**src/rtl/fpnew_noncomp_wb.sv**
```systemverilog
// Writeback stage behind the non-computational FP unit: widens results,
// keeps sticky fflags and decouples stalls with a 2-entry skid buffer.
module fpnew_noncomp_wb #(
    parameter int unsigned WIDTH     = 32,
    parameter int unsigned OUT_WIDTH = 64,
    parameter int unsigned TAG_WIDTH = 5
) (
    input  logic                 clk_i,
    input  logic                 rst_i,
    input  logic                 in_valid_i,
    output logic                 in_ready_o,
    input  logic [WIDTH-1:0]     result_i,
    input  logic [4:0]           status_i,
    input  logic                 extension_bit_i,
    input  logic [9:0]           class_mask_i,
    input  logic                 is_class_i,
    input  logic [TAG_WIDTH-1:0] tag_i,
    input  logic                 flush_i,
    output logic                 out_valid_o,
    input  logic                 out_ready_i,
    output logic [OUT_WIDTH-1:0] wb_data_o,
    output logic                 wb_is_int_o,
    output logic [TAG_WIDTH-1:0] tag_o,
    output logic [4:0]           fflags_o,
    input  logic                 fflags_clr_i,
    output logic                 busy_o
);

    typedef struct packed {
        logic [OUT_WIDTH-1:0] data;
        logic                 is_int;
        logic [4:0]           status;
        logic [TAG_WIDTH-1:0] tag;
    } entry_t;

    typedef enum logic [1:0] {EMPTY, ONE, TWO} state_e;

    state_e     state_q;
    entry_t     head_q, tail_q, new_entry;
    logic       out_valid_q, in_ready_q;
    logic [4:0] fflags_q;
    logic       push, pop;

    // Classification results go to the integer regfile as a zero-extended mask;
    // a 1-fill marks a NaN-boxed float.
    always_comb begin
        new_entry        = '0;
        new_entry.data   = is_class_i ? {{(OUT_WIDTH-10){1'b0}}, class_mask_i}
                                      : {{(OUT_WIDTH-WIDTH){extension_bit_i}}, result_i};
        new_entry.is_int = ~extension_bit_i | is_class_i;
        new_entry.status = status_i;
        new_entry.tag    = tag_i;
    end

    assign push = in_valid_i & in_ready_q;
    assign pop  = out_valid_q & out_ready_i;

    always_ff @(posedge clk_i) begin
        if (rst_i) begin
            state_q     <= EMPTY;
            out_valid_q <= 1'b0;
            in_ready_q  <= 1'b1;
            fflags_q    <= '0;
            head_q      <= '0;
        end else if (flush_i) begin
            state_q     <= EMPTY;
            out_valid_q <= 1'b0;
            in_ready_q  <= 1'b1;
            if (fflags_clr_i) fflags_q <= '0;
        end else begin
            // Clear takes effect before the popped head's status is merged.
            if (pop)               fflags_q <= (fflags_clr_i ? 5'b0 : fflags_q) | head_q.status;
            else if (fflags_clr_i) fflags_q <= '0;

            unique case (state_q)
                EMPTY: begin
                    if (push) begin
                        head_q      <= new_entry;
                        state_q     <= ONE;
                        out_valid_q <= 1'b1;
                        in_ready_q  <= 1'b1;
                    end
                end
                ONE: begin
                    if (push && !pop) begin
                        tail_q      <= new_entry;
                        state_q     <= TWO;
                        out_valid_q <= 1'b1;
                        in_ready_q  <= 1'b0;
                    end else if (pop && !push) begin
                        state_q     <= EMPTY;
                        out_valid_q <= 1'b0;
                        in_ready_q  <= 1'b1;
                    end else if (push && pop) begin
                        head_q      <= new_entry;
                    end
                end
                TWO: begin
                    if (pop) begin
                        head_q      <= tail_q;
                        state_q     <= ONE;
                        out_valid_q <= 1'b1;
                        in_ready_q  <= 1'b1;
                    end
                end
                default: begin
                    state_q     <= EMPTY;
                    out_valid_q <= 1'b0;
                    in_ready_q  <= 1'b1;
                end
            endcase
        end
    end

    assign in_ready_o  = in_ready_q;
    assign out_valid_o = out_valid_q;
    assign busy_o      = out_valid_q;
    assign wb_data_o   = head_q.data;
    assign wb_is_int_o = head_q.is_int;
    assign tag_o       = head_q.tag;
    assign fflags_o    = fflags_q;

endmodule

```
**config.mk**
```make
export PLATFORM = ihp-sg13g2
export DESIGN_NAME = fpnew_noncomp_wb
export DESIGN_NICKNAME = d
export VERILOG_FILES = /design/src/rtl/fpnew_noncomp_wb.sv
export SDC_FILE = /design/constraint.sdc
export NUM_CORES = 1
export LEC_CHECK = 0
export BUFFER_PORTS_ARGS = -buffer_cell sg13g2_buf_2
export CAP_MARGIN = 20
export CORE_ASPECT_RATIO = 1.75
export CORE_UTILIZATION = 40
export DETAILED_ROUTE_END_ITERATION = 12
export PLACE_DENSITY = 0.65
export SLEW_MARGIN = 20
export SYNTH_ARGS = -nofsm -noshare
export SYNTH_HDL_FRONTEND = slang
export SYNTH_SLANG_ARGS = --single-unit
```
**constraint.sdc**
```tcl
create_clock -name clk_i -period 1.3 [get_ports clk_i]
set_input_delay 0.325 -clock clk_i [delete_from_list [all_inputs] [get_ports clk_i]]
set_output_delay 0.325 -clock clk_i [all_outputs]
set_load 0.05 [all_outputs]
```
**ihp-sg13g2_excerpts/config.mk**
```make
# Some lines of ihp-sg13g2/config.mk
# The design's config.mk overrides what is set with ?=.
export DONT_USE_CELLS += \
sg13g2_lgcp_1 \
sg13g2_sighold \
sg13g2_slgcp_1 \
sg13g2_dfrbp_2
export IO_PLACER_V ?= Metal2
export IO_PLACER_H ?= Metal3
export MIN_ROUTING_LAYER    ?= Metal2
export MAX_ROUTING_LAYER    ?= Metal5
```
**ihp-sg13g2_excerpts/tech.lef**
```lef
# Some lines of ihp-sg13g2/lef/sg13g2_tech.lef
LAYER Metal2
  TYPE ROUTING ;
  DIRECTION VERTICAL ;
  PITCH 0.48 ;
  WIDTH 0.20 ;
END Metal2
LAYER Metal3
  TYPE ROUTING ;
  DIRECTION HORIZONTAL ;
  PITCH 0.42 ;
  WIDTH 0.20 ;
END Metal3
LAYER Metal4
  TYPE ROUTING ;
  DIRECTION VERTICAL ;
  PITCH 0.48 ;
  WIDTH 0.20 ;
END Metal4
LAYER Metal5
  TYPE ROUTING ;
  DIRECTION HORIZONTAL ;
  PITCH 0.42 ;
  WIDTH 0.20 ;
END Metal5
# Some lines of ihp-sg13g2/lef/sg13g2_stdcell.lef
SITE CoreSite
  CLASS CORE ;
  SIZE 0.48 BY 3.78 ;
END CoreSite
```
**ihp-sg13g2_excerpts/setRC.tcl**
```tcl
# Some lines of ihp-sg13g2/setRC.tcl
# kohm/um and pF/um, for estimates until the routed wires are extracted.
set_layer_rc -layer Metal2 -resistance 2.53519E-03 -capacitance 1.69121E-04
set_layer_rc -layer Metal3 -resistance 1.54329E-03 -capacitance 1.82832E-04
set_layer_rc -layer Metal4 -resistance 6.31424E-04 -capacitance 1.66454E-04
set_layer_rc -layer Metal5 -resistance 6.84051E-04 -capacitance 8.57431E-05
set_wire_rc -signal -resistance 2.07259E-03 -capacitance 1.73072E-04
set_wire_rc -clock -resistance 2.48603E-03 -capacitance 1.44812E-04
```
**ihp-sg13g2_excerpts/cells.lib**
```liberty
/* An excerpt, not the whole library; the values are those that the flow read. Cells: for some kinds
   of gate, the type with the most total area after synthesis of run 1. It also covers part of the
   worst setup path after layout of run 1. Some of that path's arcs have their delay table, in full.
   Everything else is left out. */
/* ihp-sg13g2/lib/sg13g2_stdcell_typ_1p20V_25C.lib */
library (sg13g2_stdcell_typ_1p20V_25C) {
  delay_model : table_lookup;
  capacitive_load_unit (1,pf);
  leakage_power_unit : "1pW";
  time_unit : "1ns";
  voltage_unit : "1V";
  nom_temperature : 25;
  nom_voltage : 1.2;
  operating_conditions (sg13g2_stdcell_typ_1p20V_25C) {
    process : 1;
    temperature : 25;
    voltage : 1.2;
  }
  lu_table_template (TIMING_DELAY_7x7ds1) {
    variable_1 : input_net_transition;
    variable_2 : total_output_net_capacitance;
  }
  cell (sg13g2_buf_1) {
    area : 7.2576;
    cell_leakage_power : 110.317;
    pin (X) {
      direction : "output";
      function : "A";
    }
    pin (A) {
      direction : "input";
      capacitance : 0.00226339;
      rise_capacitance : 0.00229273;
      fall_capacitance : 0.00223405;
    }
  }
  cell (sg13g2_buf_2) {
    area : 9.072;
    pin (X) {
      direction : "output";
      function : "A";
      timing () {
        related_pin : "A";
        timing_sense : positive_unate;
        timing_type : combinational;
        cell_rise (TIMING_DELAY_7x7ds1) {
          index_1 ("0.0186, 0.0966, 0.174, 0.3294, 0.6408, 1.263, 2.5074");
          index_2 ("0.001, 0.0468, 0.078, 0.1296, 0.216, 0.36, 0.6");
          values ( \
            "0.0560683, 0.126202, 0.169967, 0.241918, 0.362315, 0.562233, 0.895548", \
            "0.0935084, 0.164723, 0.20844, 0.280341, 0.400506, 0.601202, 0.934418", \
            "0.117733, 0.190429, 0.234213, 0.306203, 0.42641, 0.626761, 0.960431", \
            "0.152792, 0.229717, 0.272788, 0.344359, 0.46425, 0.664215, 0.997503", \
            "0.200937, 0.287749, 0.330368, 0.401223, 0.520785, 0.719891, 1.05289", \
            "0.26609, 0.368462, 0.411913, 0.48229, 0.601108, 0.800279, 1.13212", \
            "0.354724, 0.48041, 0.528316, 0.600564, 0.719995, 0.917843, 1.24889" \
          );
        }
      }
    }
    pin (A) {
      direction : "input";
      capacitance : 0.00261926;
      rise_capacitance : 0.002663;
      fall_capacitance : 0.00257552;
    }
  }
  cell (sg13g2_dfrbpq_1) {
    area : 48.9888;
    cell_leakage_power : 510.516;
    pin (Q) {
      direction : "output";
      function : "IQ";
    }
    pin (CLK) {
      direction : "input";
      capacitance : 0.00276968;
      rise_capacitance : 0.00296935;
      fall_capacitance : 0.00253673;
    }
    pin (D) {
      direction : "input";
      capacitance : 0.00141962;
      rise_capacitance : 0.00140953;
      fall_capacitance : 0.00142972;
    }
    pin (RESET_B) {
      direction : "input";
      capacitance : 0.00508666;
      rise_capacitance : 0.00509659;
      fall_capacitance : 0.00507838;
    }
    ff (IQ,IQN) {
      clear : "RESET_B'";
      clocked_on : "CLK";
      next_state : "D";
    }
  }
  cell (sg13g2_dfrbpq_2) {
    area : 50.8032;
    pin (Q) {
      direction : "output";
      function : "IQ";
      timing () {
        related_pin : "CLK";
        timing_sense : non_unate;
        timing_type : rising_edge;
        cell_rise (TIMING_DELAY_7x7ds1) {
          index_1 ("0.0186, 0.0966, 0.174, 0.3294, 0.6408, 1.263, 2.5074");
          index_2 ("0.001, 0.0468, 0.078, 0.1296, 0.216, 0.36, 0.6");
          values ( \
            "0.167479, 0.239245, 0.282804, 0.354412, 0.474129, 0.673521, 1.006", \
            "0.205028, 0.276785, 0.320311, 0.392013, 0.511729, 0.711206, 1.04357", \
            "0.230715, 0.302456, 0.345941, 0.417511, 0.537241, 0.736556, 1.0695", \
            "0.269105, 0.340814, 0.384362, 0.455974, 0.575667, 0.774967, 1.10725", \
            "0.3243, 0.396061, 0.439583, 0.511148, 0.630938, 0.830225, 1.16242", \
            "0.400433, 0.47233, 0.515871, 0.587529, 0.707205, 0.906748, 1.23883", \
            "0.502744, 0.575123, 0.618683, 0.690349, 0.810033, 1.00941, 1.34157" \
          );
        }
      }
    }
    pin (CLK) {
      direction : "input";
      capacitance : 0.00277906;
      rise_capacitance : 0.00297907;
      fall_capacitance : 0.00254571;
    }
    pin (D) {
      direction : "input";
      capacitance : 0.00142328;
      rise_capacitance : 0.00141333;
      fall_capacitance : 0.00143324;
    }
    pin (RESET_B) {
      direction : "input";
      capacitance : 0.00513072;
      rise_capacitance : 0.00514108;
      fall_capacitance : 0.00512209;
    }
    ff (IQ,IQN) {
      clear : "RESET_B'";
      clocked_on : "CLK";
      next_state : "D";
    }
  }
  cell (sg13g2_mux2_1) {
    area : 18.144;
    cell_leakage_power : 246.339;
    pin (X) {
      direction : "output";
      function : "(!S*A0)+(S*A1)";
    }
    pin (A0) {
      direction : "input";
      capacitance : 0.00278055;
      rise_capacitance : 0.00282301;
      fall_capacitance : 0.00273808;
    }
    pin (A1) {
      direction : "input";
      capacitance : 0.00288461;
      rise_capacitance : 0.0029269;
      fall_capacitance : 0.00284232;
    }
    pin (S) {
      direction : "input";
      capacitance : 0.00505031;
      rise_capacitance : 0.00509659;
      fall_capacitance : 0.00500403;
    }
  }
  cell (sg13g2_nand2b_1) {
    area : 9.072;
    cell_leakage_power : 128.618;
    pin (Y) {
      direction : "output";
      function : "!(!A_N*B)";
    }
    pin (A_N) {
      direction : "input";
      capacitance : 0.00224218;
      rise_capacitance : 0.0022721;
      fall_capacitance : 0.00221226;
    }
    pin (B) {
      direction : "input";
      capacitance : 0.00302537;
      rise_capacitance : 0.00314371;
      fall_capacitance : 0.00290704;
    }
  }
}
```
After elaboration in Yosys (flattened, before gate mapping)
Index checks and enable logic that the tools add are counted.
{ "word_totals": {"input_bits": 60, "register_bits": 159, "out_inout_bits": 78, "wordCells": 61} }
{ "classes": {"bitwise_logic": 7, "muxes": 23, "reduce_logical": 11, "n_eq_ne": 8} }
{ "ops": {"columns": ["op", "n"], "rows": [
  ["$mux W75", 5],
  ["$pmux W75 S3", 1],
  ["$mux W64", 1],
  ["$mux W5", 3],
  ["$ne A2 B2 Y1 const B", 5],
  ["$mux W2", 4],
  ["$reduce_and A7 Y1", 1],
  ["$mux W1", 6],
  ["$pmux W1 S3", 2],
  ["$pmux W2 S3", 1],
  ["$or A5 B5 Y5", 1],
  ["$reduce_and A4 Y1", 1],
  ["$logic_and A1 B1 Y1", 3],
  ["$ne A3 B3 Y1 const B", 1],
  ["$not A1 Y1", 3],
  ["$reduce_and A3 Y1", 1],
  ["$reduce_bool A3 Y1", 1],
  ["$and A1 B1 Y1", 2],
  ["$eq A2 B1 Y1 const B", 1],
  ["$eq A2 B2 Y1 const B", 1],
  ["$logic_not A1 Y1", 2],
  ["$logic_not A2 Y1", 1],
  ["$reduce_or A2 Y1", 1],
  ["$or A1 B1 Y1", 1]
]} }

Depth between registers and ports, before layout
Gate-level depths: netlist of run 1.
{ "logic_depth": {"word_depth": 6, "ltp_mapped": 9} }

Worst setup path after synthesis of run 1
OpenSTA, ideal clock, no wires.
{ "synth_path": {"path_kind": "register -> register", "from": "register out_valid_q, in the netlist busy_o", "to": "register head_q, in the netlist wb_data_o[14]", "period_less_slack_ns": 1.278, "slack_ns": 0.022, "arrival_ns": 1.150, "stages_incl_launch_ff": 8, "required_time_ns": 1.172, "path_cell_list": "dfrbpq_1 nand2_1 a221oi_1 buf_8 buf_16 buf_16 nand2_2 a21oi_2"} }
{ "synth_via": {"elab_chain_cells": 5, "elab_cells_between_ends": 10} }
{ "synth_lines": {"columns": ["item", "line", "source"], "rows": [
  ["start: declaration", "40", "logic out_valid_q, in_ready_q;"],
  ["start signal: assignment", "61", "out_valid_q <= 1'b0;"],
  ["start signal: assignment", "67", "out_valid_q <= 1'b0;"],
  ["start signal: assignment", "80", "out_valid_q <= 1'b1;"],
  ["$and A1 B1 Y1 *", "56", "assign pop = out_valid_q & out_ready_i;"],
  ["$logic_not A1 Y1", "85", "if (push && !pop) begin"],
  ["$logic_and A1 B1 Y1", "85", null],
  ["$ne A2 B2 Y1 (no line)", null, null],
  ["$reduce_and A7 Y1 (no line) *", null, null],
  ["end signal: assignment", "78", "head_q <= new_entry;"],
  ["end signal: assignment", "95", "head_q <= new_entry;"],
  ["end signal: assignment", "100", "head_q <= tail_q;"],
  ["end: declaration", "39", "entry_t head_q, tail_q, new_entry;"]
]} }
Mark *: on every way between the ends. The rest lies on a longest branch, timed or not.
A chain may end at the register's enable or synchronous reset.

Use of the excerpt's cells after synthesis of run 1
{ "synth_cell_usage": {"columns": ["lib_cell", "n", "total_area_um2"], "rows": [
  ["dfrbpq_1", 97, 4751.9],
  ["mux2_1", 96, 1741.8],
  ["buf_1", 82, 595.1],
  ["nand2b_1", 44, 399.2],
  ["buf_2", 2, 18.1],
  ["types not in the excerpt (21)", 174, 1957.5],
  ["all cells", 495, 9463.7]
]} }

Worst setup path after layout of run 1, arc by arc
With extracted wires. A load is pins plus wire; the timer also models wire resistance, so a delay can differ from the table's value at that load.
{ "layout_path_start": {"path_kind": "register -> output", "launch_clock_arrival_ns": 0.2944} }
{ "layout_path_arcs": {"columns": ["lib_cell", "pins", "edges", "input_wire_delay_ns", "in_slew_ns", "fanout", "load_cap_pF", "cell_delay_ns", "t_out_ns"], "rows": [
  ["dfrbpq_2", "CLK -> Q", "rise -> rise", 0.0000, 0.0294, 5, 0.0264, 0.2123, 0.5068],
  ["buf_4", "A -> X", "rise -> rise", 0.0002, 0.0649, 8, 0.0274, 0.1173, 0.6242],
  ["buf_2", "A -> X", "rise -> rise", 0.0002, 0.0441, 8, 0.0384, 0.1256, 0.7500],
  ["buf_4", "A -> X", "rise -> rise", 0.0006, 0.0872, 1, 0.0571, 0.1531, 0.9037]
]} }
{ "layout_capture": {"arrival_ns": 0.9051, "required_time_ns": 0.9750, "slack_ns": 0.0699} }

==> metrics, run 1 <==
num tapcells=0; Synth area leader=dfrbpq_1; Finished Cell Area=0.0121 mm2; Max clock buf depth=2; H-tree levels=4; CTS tree=done; Max Slew Vio Count=0; failing checks=max-fanout violations; setup TNS=0 ns; fmax=813 MHz; initial antenna violation count=0; share of post-route cells with drive strength above 1=32.3%; Clock Pin Slew Worst Setup and Hold Paths=0.03 ns; later-pin clock latency in the skew report=0.30 ns; Compound-Gate Fraction of Synth Area=6.92%; first drt pass iteration count=4; Fillers=1,289; crit start category=flop; static leakage=782 nW; Net Sw Frac=18.1%; Avg Vias per Cell=4.98; DIE AREA=0.0361 mm2; DIE WIDTH=151 um; Worst Clk Skew=0.00686 ns; # setup viols final=0; Worst-Margin Slew=0.265 ns; worst vdd ir=7130 uV; Comb power frac=10.9%; Final ANT Viol Nets=0; flops & latches, synth=97; multi-input combinational cell area=0.00359 mm2; clock root cell=buf_8; Setup crit end kind=primary output; period utilization=94.6%; pins over their fanout limit=1; Final min period=1.23 ns; outcome=complete, but fails checks; Wirelength per Cell=23.9 um; Area after DPL=0.0111 mm2; top_reg_cell synth=dfrbpq_1; gpl congestion=0.585; die height=238 um; post-DP HPWL=13,800 um; sequential-to-total area share from yosys stat=50.2%; Worst EP arrival=0.91 ns; # diodes=0; Vias=3,588; post-synthesis cell count=495; Layout Nets=768; GRT Total Usage=6.62%; switching power=1.49 mW; DRT iter0 DRCs=92; Worst Setup Path Type=flop to primary output; CP max FO=8; io pins=138; final-report hold violation count=0; Port Buf Inserts=137; DRC=0; largest net degree at the start of global routing=17; post-synthesis simple-gate area fraction=12.6%; Synth-to-Final Area Change=27.8%; hold_buf cts=0; worst setup margin=0.0699 ns; synth unique cells=26; register area=0.00476 mm2; Req. time, crit path=0.98 ns; total of max-cap violations=0; clk sink count=97; vias in the first global route=3,945; xor/xnor share of the synthesized area=0%; RSZ-0062 raised after global routing=no; Clk network pwr share=34.1%; Worst Hold Depth=2; relative slew slack=89.4%; total of warnings raised by yosys=1; count leader, synth=dfrbpq_1; Initial Util=40.8%; global route overflow=0; combinational family with the most area after synthesis=multiplexers; Power Density=678 mW/mm2; Flop pwr share=55.0%; Place WS=-0.125 ns; proportion of synthesized area in mux cells=18.4%; cells on worst reg2reg path=7; Tot Pwr=8.20 mW; global-route wire length before repair=26,900 um; row cnt=53; mapped cell area=0.00946 mm2; post-layout util=52.2%; Commonest cells post-synth=97 x dfrbpq_1, 96 x mux2_1, 82 x buf_1; area share of the largest cell type after synthesis=50.2%; Post-Route WL=17,200 um; worst hold path type=primary input to flop; Mapped Avg Cell Area=19.1 um2; P_int=6.72 mW; largest cells by area after synthesis=dfrbpq_1 50%, mux2_1 18%, buf_1 6.3%; core box area=0.0232 mm2; total CTS buffers=17
-- cell usage in the layout, fill, tap and decap left out, drive strengths merged --
master / instances
dfrbpq: 97
a221oi: 1
nor2: 6
a21o: 1
and3: 3
nand3: 3
nor2b: 23
nand2: 46
a22oi: 6
nand2b: 44
buf: 216
o21ai: 4
mux2: 96
nand4: 1
inv: 25
nor3: 2
tiehi: 97
a21oi: 46
or2: 3
nand3b: 1
-- state kept, by name, summed over array words and instances, names as in the netlist --
| register | flops |
|---|---|
| wb_data_o | 33 |
| tail_q | 44 |
| head_q | 5 |
| tag_o | 5 |
| state_q | 2 |
| busy_o | 1 |
| wb_is_int_o | 1 |
| in_ready_o | 1 |
| fflags_o | 5 |
-- stage by stage --
stage                     hold slack, ns  cells
after detailed placement           0.294    686
after global routing               0.199    721
after global placement             0.287    686
final                              0.229    721
after CTS                          0.201    718
after floorplan                    0.276    591
-- per-layer routing --
metal	part of all wire, %	wire (um)	global-route usage (%)
Metal2	57	9800	17.5
Metal3	42	7310	9.82
Metal4	0.57	98	0.0753
Metal5	0	0	0
-- power groups by stage --
stage | sequential [mW] | combinational (mW) | clock, mW
5_1_grt | 4.54 | 0.962 | 2.98
3_3_place_gp | 4.54 | 0.849 | 0
6_report | 4.51 | 0.891 | 2.80
4_1_cts | 4.52 | 0.882 | 2.85
2_1_floorplan | 4.53 | 0.678 | 0
3_5_place_dp | 4.55 | 0.862 | 0
-- final cells by class --
cell class | count | share of cell area, %
sequential | 97 | 39.3
multi-input combinational | 286 | 29.7
timing repair buffer | 199 | 17.8
clock buffer | 17 | 6.20
tie | 97 | 5.82
clock inverter | 15 | 0.675
inverter | 10 | 0.450
-- path summary, 6_finish.rpt --
path / startpoint / end / slack (ns)
worst max-delay path: wb_data_o[62] / wb_data_o[52] / 0.07
worst min-delay path: status_i[2] / tail_q[7] / 0.23
worst max register to register: state_q[1] / wb_data_o[28] / 0.12
worst min register to register: wb_data_o[12] / wb_data_o[12] / 0.30
-- repair_timing --
item	in CTS	in global routing
pin swaps	0	2
resized for setup	16	16
hold endpoints to repair	0	0
setup endpoints to repair	16	54
setup buffers	0	3
-- cells by family (layout without fill, tap and decap cells) --
| logic type | count (synthesis) | in the layout |
|---|---|---|
| AOI/OAI and AO/OA | 58 | 58 |
| buffers and inverters | 111 | 241 |
| DFF | 97 | 97 |
| muxes | 96 | 96 |
| other | 1 | 97 |
| and+or+nand+nor | 132 | 132 |
-- critical path: stages, from the launching register on --
cell,delay (ns)
dfrbpq_2,0.21
buf_4,0.12
buf_2,0.13
buf_4,0.15
Note: power is estimated with default switching activity, not from simulation.
==> inputs of run 2 (changes only) <==
--- a/config.mk
+++ b/config.mk
@@ -8,9 +8,9 @@
 export BUFFER_PORTS_ARGS = -buffer_cell sg13g2_buf_2
 export CAP_MARGIN = 20
 export CORE_ASPECT_RATIO = 1.75
-export CORE_UTILIZATION = 40
+export CORE_UTILIZATION = 30
 export DETAILED_ROUTE_END_ITERATION = 12
-export PLACE_DENSITY = 0.65
+export PLACE_DENSITY = 0.52
 export SLEW_MARGIN = 20
 export SYNTH_ARGS = -nofsm -noshare
 export SYNTH_HDL_FRONTEND = slang
==> run 2 against run 1 <==
The run still ends with max-fanout violations unresolved. First-iteration DRC count is 47% higher. Clock skew hardly changed. Utilization down 13 points. Sequential share of layout area about the same. Critical path type is now flop to flop. Critical endpoint is now tail_q[32]. Largest power group unchanged. Highest routed layer unchanged.
==> metrics, run 2 (synthesis gave the netlist of run 1 again) <==
final-report hold violation count=0 (unchanged); # setup viols final=0 (unchanged); commonest non-fill, non-tap cell in the layout=buf_2; period utilization=94.2% (-0.40 points); CTS tree=done; Net Sw Frac=18.5% (+0.34 points); first drt pass iteration count=4 (unchanged); GRT Total Usage=5.22% (-1.4 points); Max clock buf depth=2 (unchanged); H-tree levels=4 (unchanged); worst setup margin=0.0751 ns (+0.00523 ns); DIE AREA=0.0457 mm2 (+27%); Area after DPL=0.0111 mm2 (-0.54%); Final ANT Viol Nets=0 (unchanged); Hold WS=0.230 ns (+0.000928 ns); Worst-Margin Slew=0.255 ns (-0.00997 ns); relative slew slack=89.8% (+0.40 points); die height=270 um (+13%); DRC=0 (unchanged); most frequent cells in the layout=132 x buf_2, 97 x tiehi, 96 x mux2_1, 96 x dfrbpq_1, 44 x nand2b_1; R2R Path End=tail_q[32]; DRT iter0 DRCs=135 (+47%); core box area=0.0309 mm2 (+33%); switching power=1.52 mW (+2.6%); Tot Pwr=8.26 mW (+0.65%); Largest register FFs=44 (unchanged); clock root cell=buf_8; Final min period=1.22 ns (-0.00523 ns); post-DP HPWL=14,000 um (+1.7%); io pins=138 (unchanged); share of post-route cells with drive strength above 1=31.7% (-0.60 points); fmax=816 MHz (+0.43%); Initial Util=30.6% (-10 points); pins over their fanout limit=1 (unchanged); global route overflow=0 (unchanged); CP max FO=8 (unchanged); Avg Vias per Cell=4.88 (-1.9%); failing checks=max-fanout violations; Setup crit end kind=flop; r2r setup slk=0.08 ns (-0.04 ns); multi-input combinational cell area=0.00360 mm2 (+0.20%); Finished Cell Area=0.0121 mm2 (-0.12%); static leakage=1250 nW (+60%); crit start category=flop; register area=0.00475 mm2 (about the same); largest register by flop count=tail_q; Vias=3,523 (-1.8%); RSZ-0062 raised after global routing=no; Port Buf Inserts=137 (unchanged); Synth-to-Final Area Change=27.6%; Power Density=684 mW/mm2 (+0.77%); later-pin clock latency in the skew report=0.30 ns (about the same); Wirelength per Cell=24.6 um (+2.9%); row cnt=61 (+15%); Post-Route WL=17,700 um (+3.1%); worst hold path type=primary input to flop; initial antenna violation count=0 (unchanged); Worst EP arrival=1.41 ns (+0.50 ns); worst vdd ir=8570 uV (+20%); total of max-cap violations=0 (unchanged); Place WS=-0.127 ns (-0.00169 ns); Clock Pin Slew Worst Setup and Hold Paths=0.03 ns (about the same); hold_buf cts=0 (unchanged); largest net degree at the start of global routing=17 (unchanged); clk sink count=97 (unchanged); Worst Hold End=tail_q[0]; # diodes=0 (unchanged); worst r2r src=state_q[1]; Req. time, crit path=1.48 ns (+0.50 ns); Fillers=1,946 (+51%); cells on worst reg2reg path=6 (-1); Flop pwr share=54.6% (-0.4 points); Comb power frac=11.0% (about the same); P_int=6.73 mW (+0.22%); vias in the first global route=3,847 (-2.5%); Layout Nets=769 (+0.13%); Worst Setup Path Type=flop to flop; global-route wire length before repair=26,400 um (-1.8%); DIE WIDTH=169 um (+12%); Clk network pwr share=34.3% (+0.2 points); hold wc startpoint=tag_i[0]; Worst Hold Depth=2 (unchanged); num tapcells=0 (unchanged); total CTS buffers=17 (unchanged); outcome=complete, but fails checks; gpl congestion=0.525 (-10%); Max Slew Vio Count=0 (unchanged); Worst Clk Skew=0.00697 ns (+0.000107 ns)
[run 2: worst max-delay path by stage]
stage | startpoint | slack [ns] | cells after the start | endpoint
after floorplan | busy_o | 0.02 | 7 | wb_data_o[14]
after global placement | out_ready_i | -0.09 | 9 | wb_data_o[1]
after detailed placement | out_ready_i | -0.13 | 7 | tail_q[20]
after CTS | state_q[1] | 0.008 | 6 | tail_q[26]
after global routing | state_q[0] | 0.002 | 8 | wb_data_o[5]
final | state_q[1] | 0.08 | 6 | tail_q[32]
[run 2: cell type report]
cell class,instances,share of cell area [%]
clock buffers,17,6.20
clock inverters,15,0.676
inverters,10,0.451
multi-input cells,286,29.8
flip-flops and latches,97,39.4
tie cells,97,5.83
repair buffers,200,17.7
[run 2: critical path, cell delays in order, from the launching register on]
cell and delay, ns:
dfrbpq_1 0.23, inv_1 0.09, nand4_1 0.17, nor3_2 0.17
buf_4 0.19, buf_8 0.11, mux2_1 0.16
[run 2: per-stage QoR]
step / cells / utilization (%) / setup TNS (ns)
after floorplan: 591 / - / 0
after global placement: 689 / 35.8 / -4.08
after detailed placement: 689 / 35.8 / -5.99
after CTS: 721 / 38.8 / 0
after global routing: 722 / 39.1 / 0
final: 722 / 39.1 / 0
[run 2: routing by layer]
layer | vias to the layer above | GRT usage, % | routed length (um)
Metal5 | - | 0 | 0
Metal4 | 0 | 0.0392 | 294
Metal3 | 50 | 8.25 | 7660
Metal2 | 1471 | 13.1 | 9790
Metal1 | 2002 | - | -
[run 2: what timing repair did]
item                                    in CTS  in global routing
resized for setup                           20                 16
pin swaps                                    0                  3
setup buffers                                0                  1
hold endpoints to repair                     0                  0
endpoints found under the setup margin      16                 74
[run 2: power groups by stage]
stage | clock network [mW] | registers [mW] | logic [mW]
floorplan | 0 | 4.53 | 0.678
global placement | 0 | 4.55 | 0.867
detailed placement | 0 | 4.55 | 0.878
CTS | 2.92 | 4.51 | 0.900
global route | 3.03 | 4.53 | 0.980
finish | 2.83 | 4.51 | 0.910
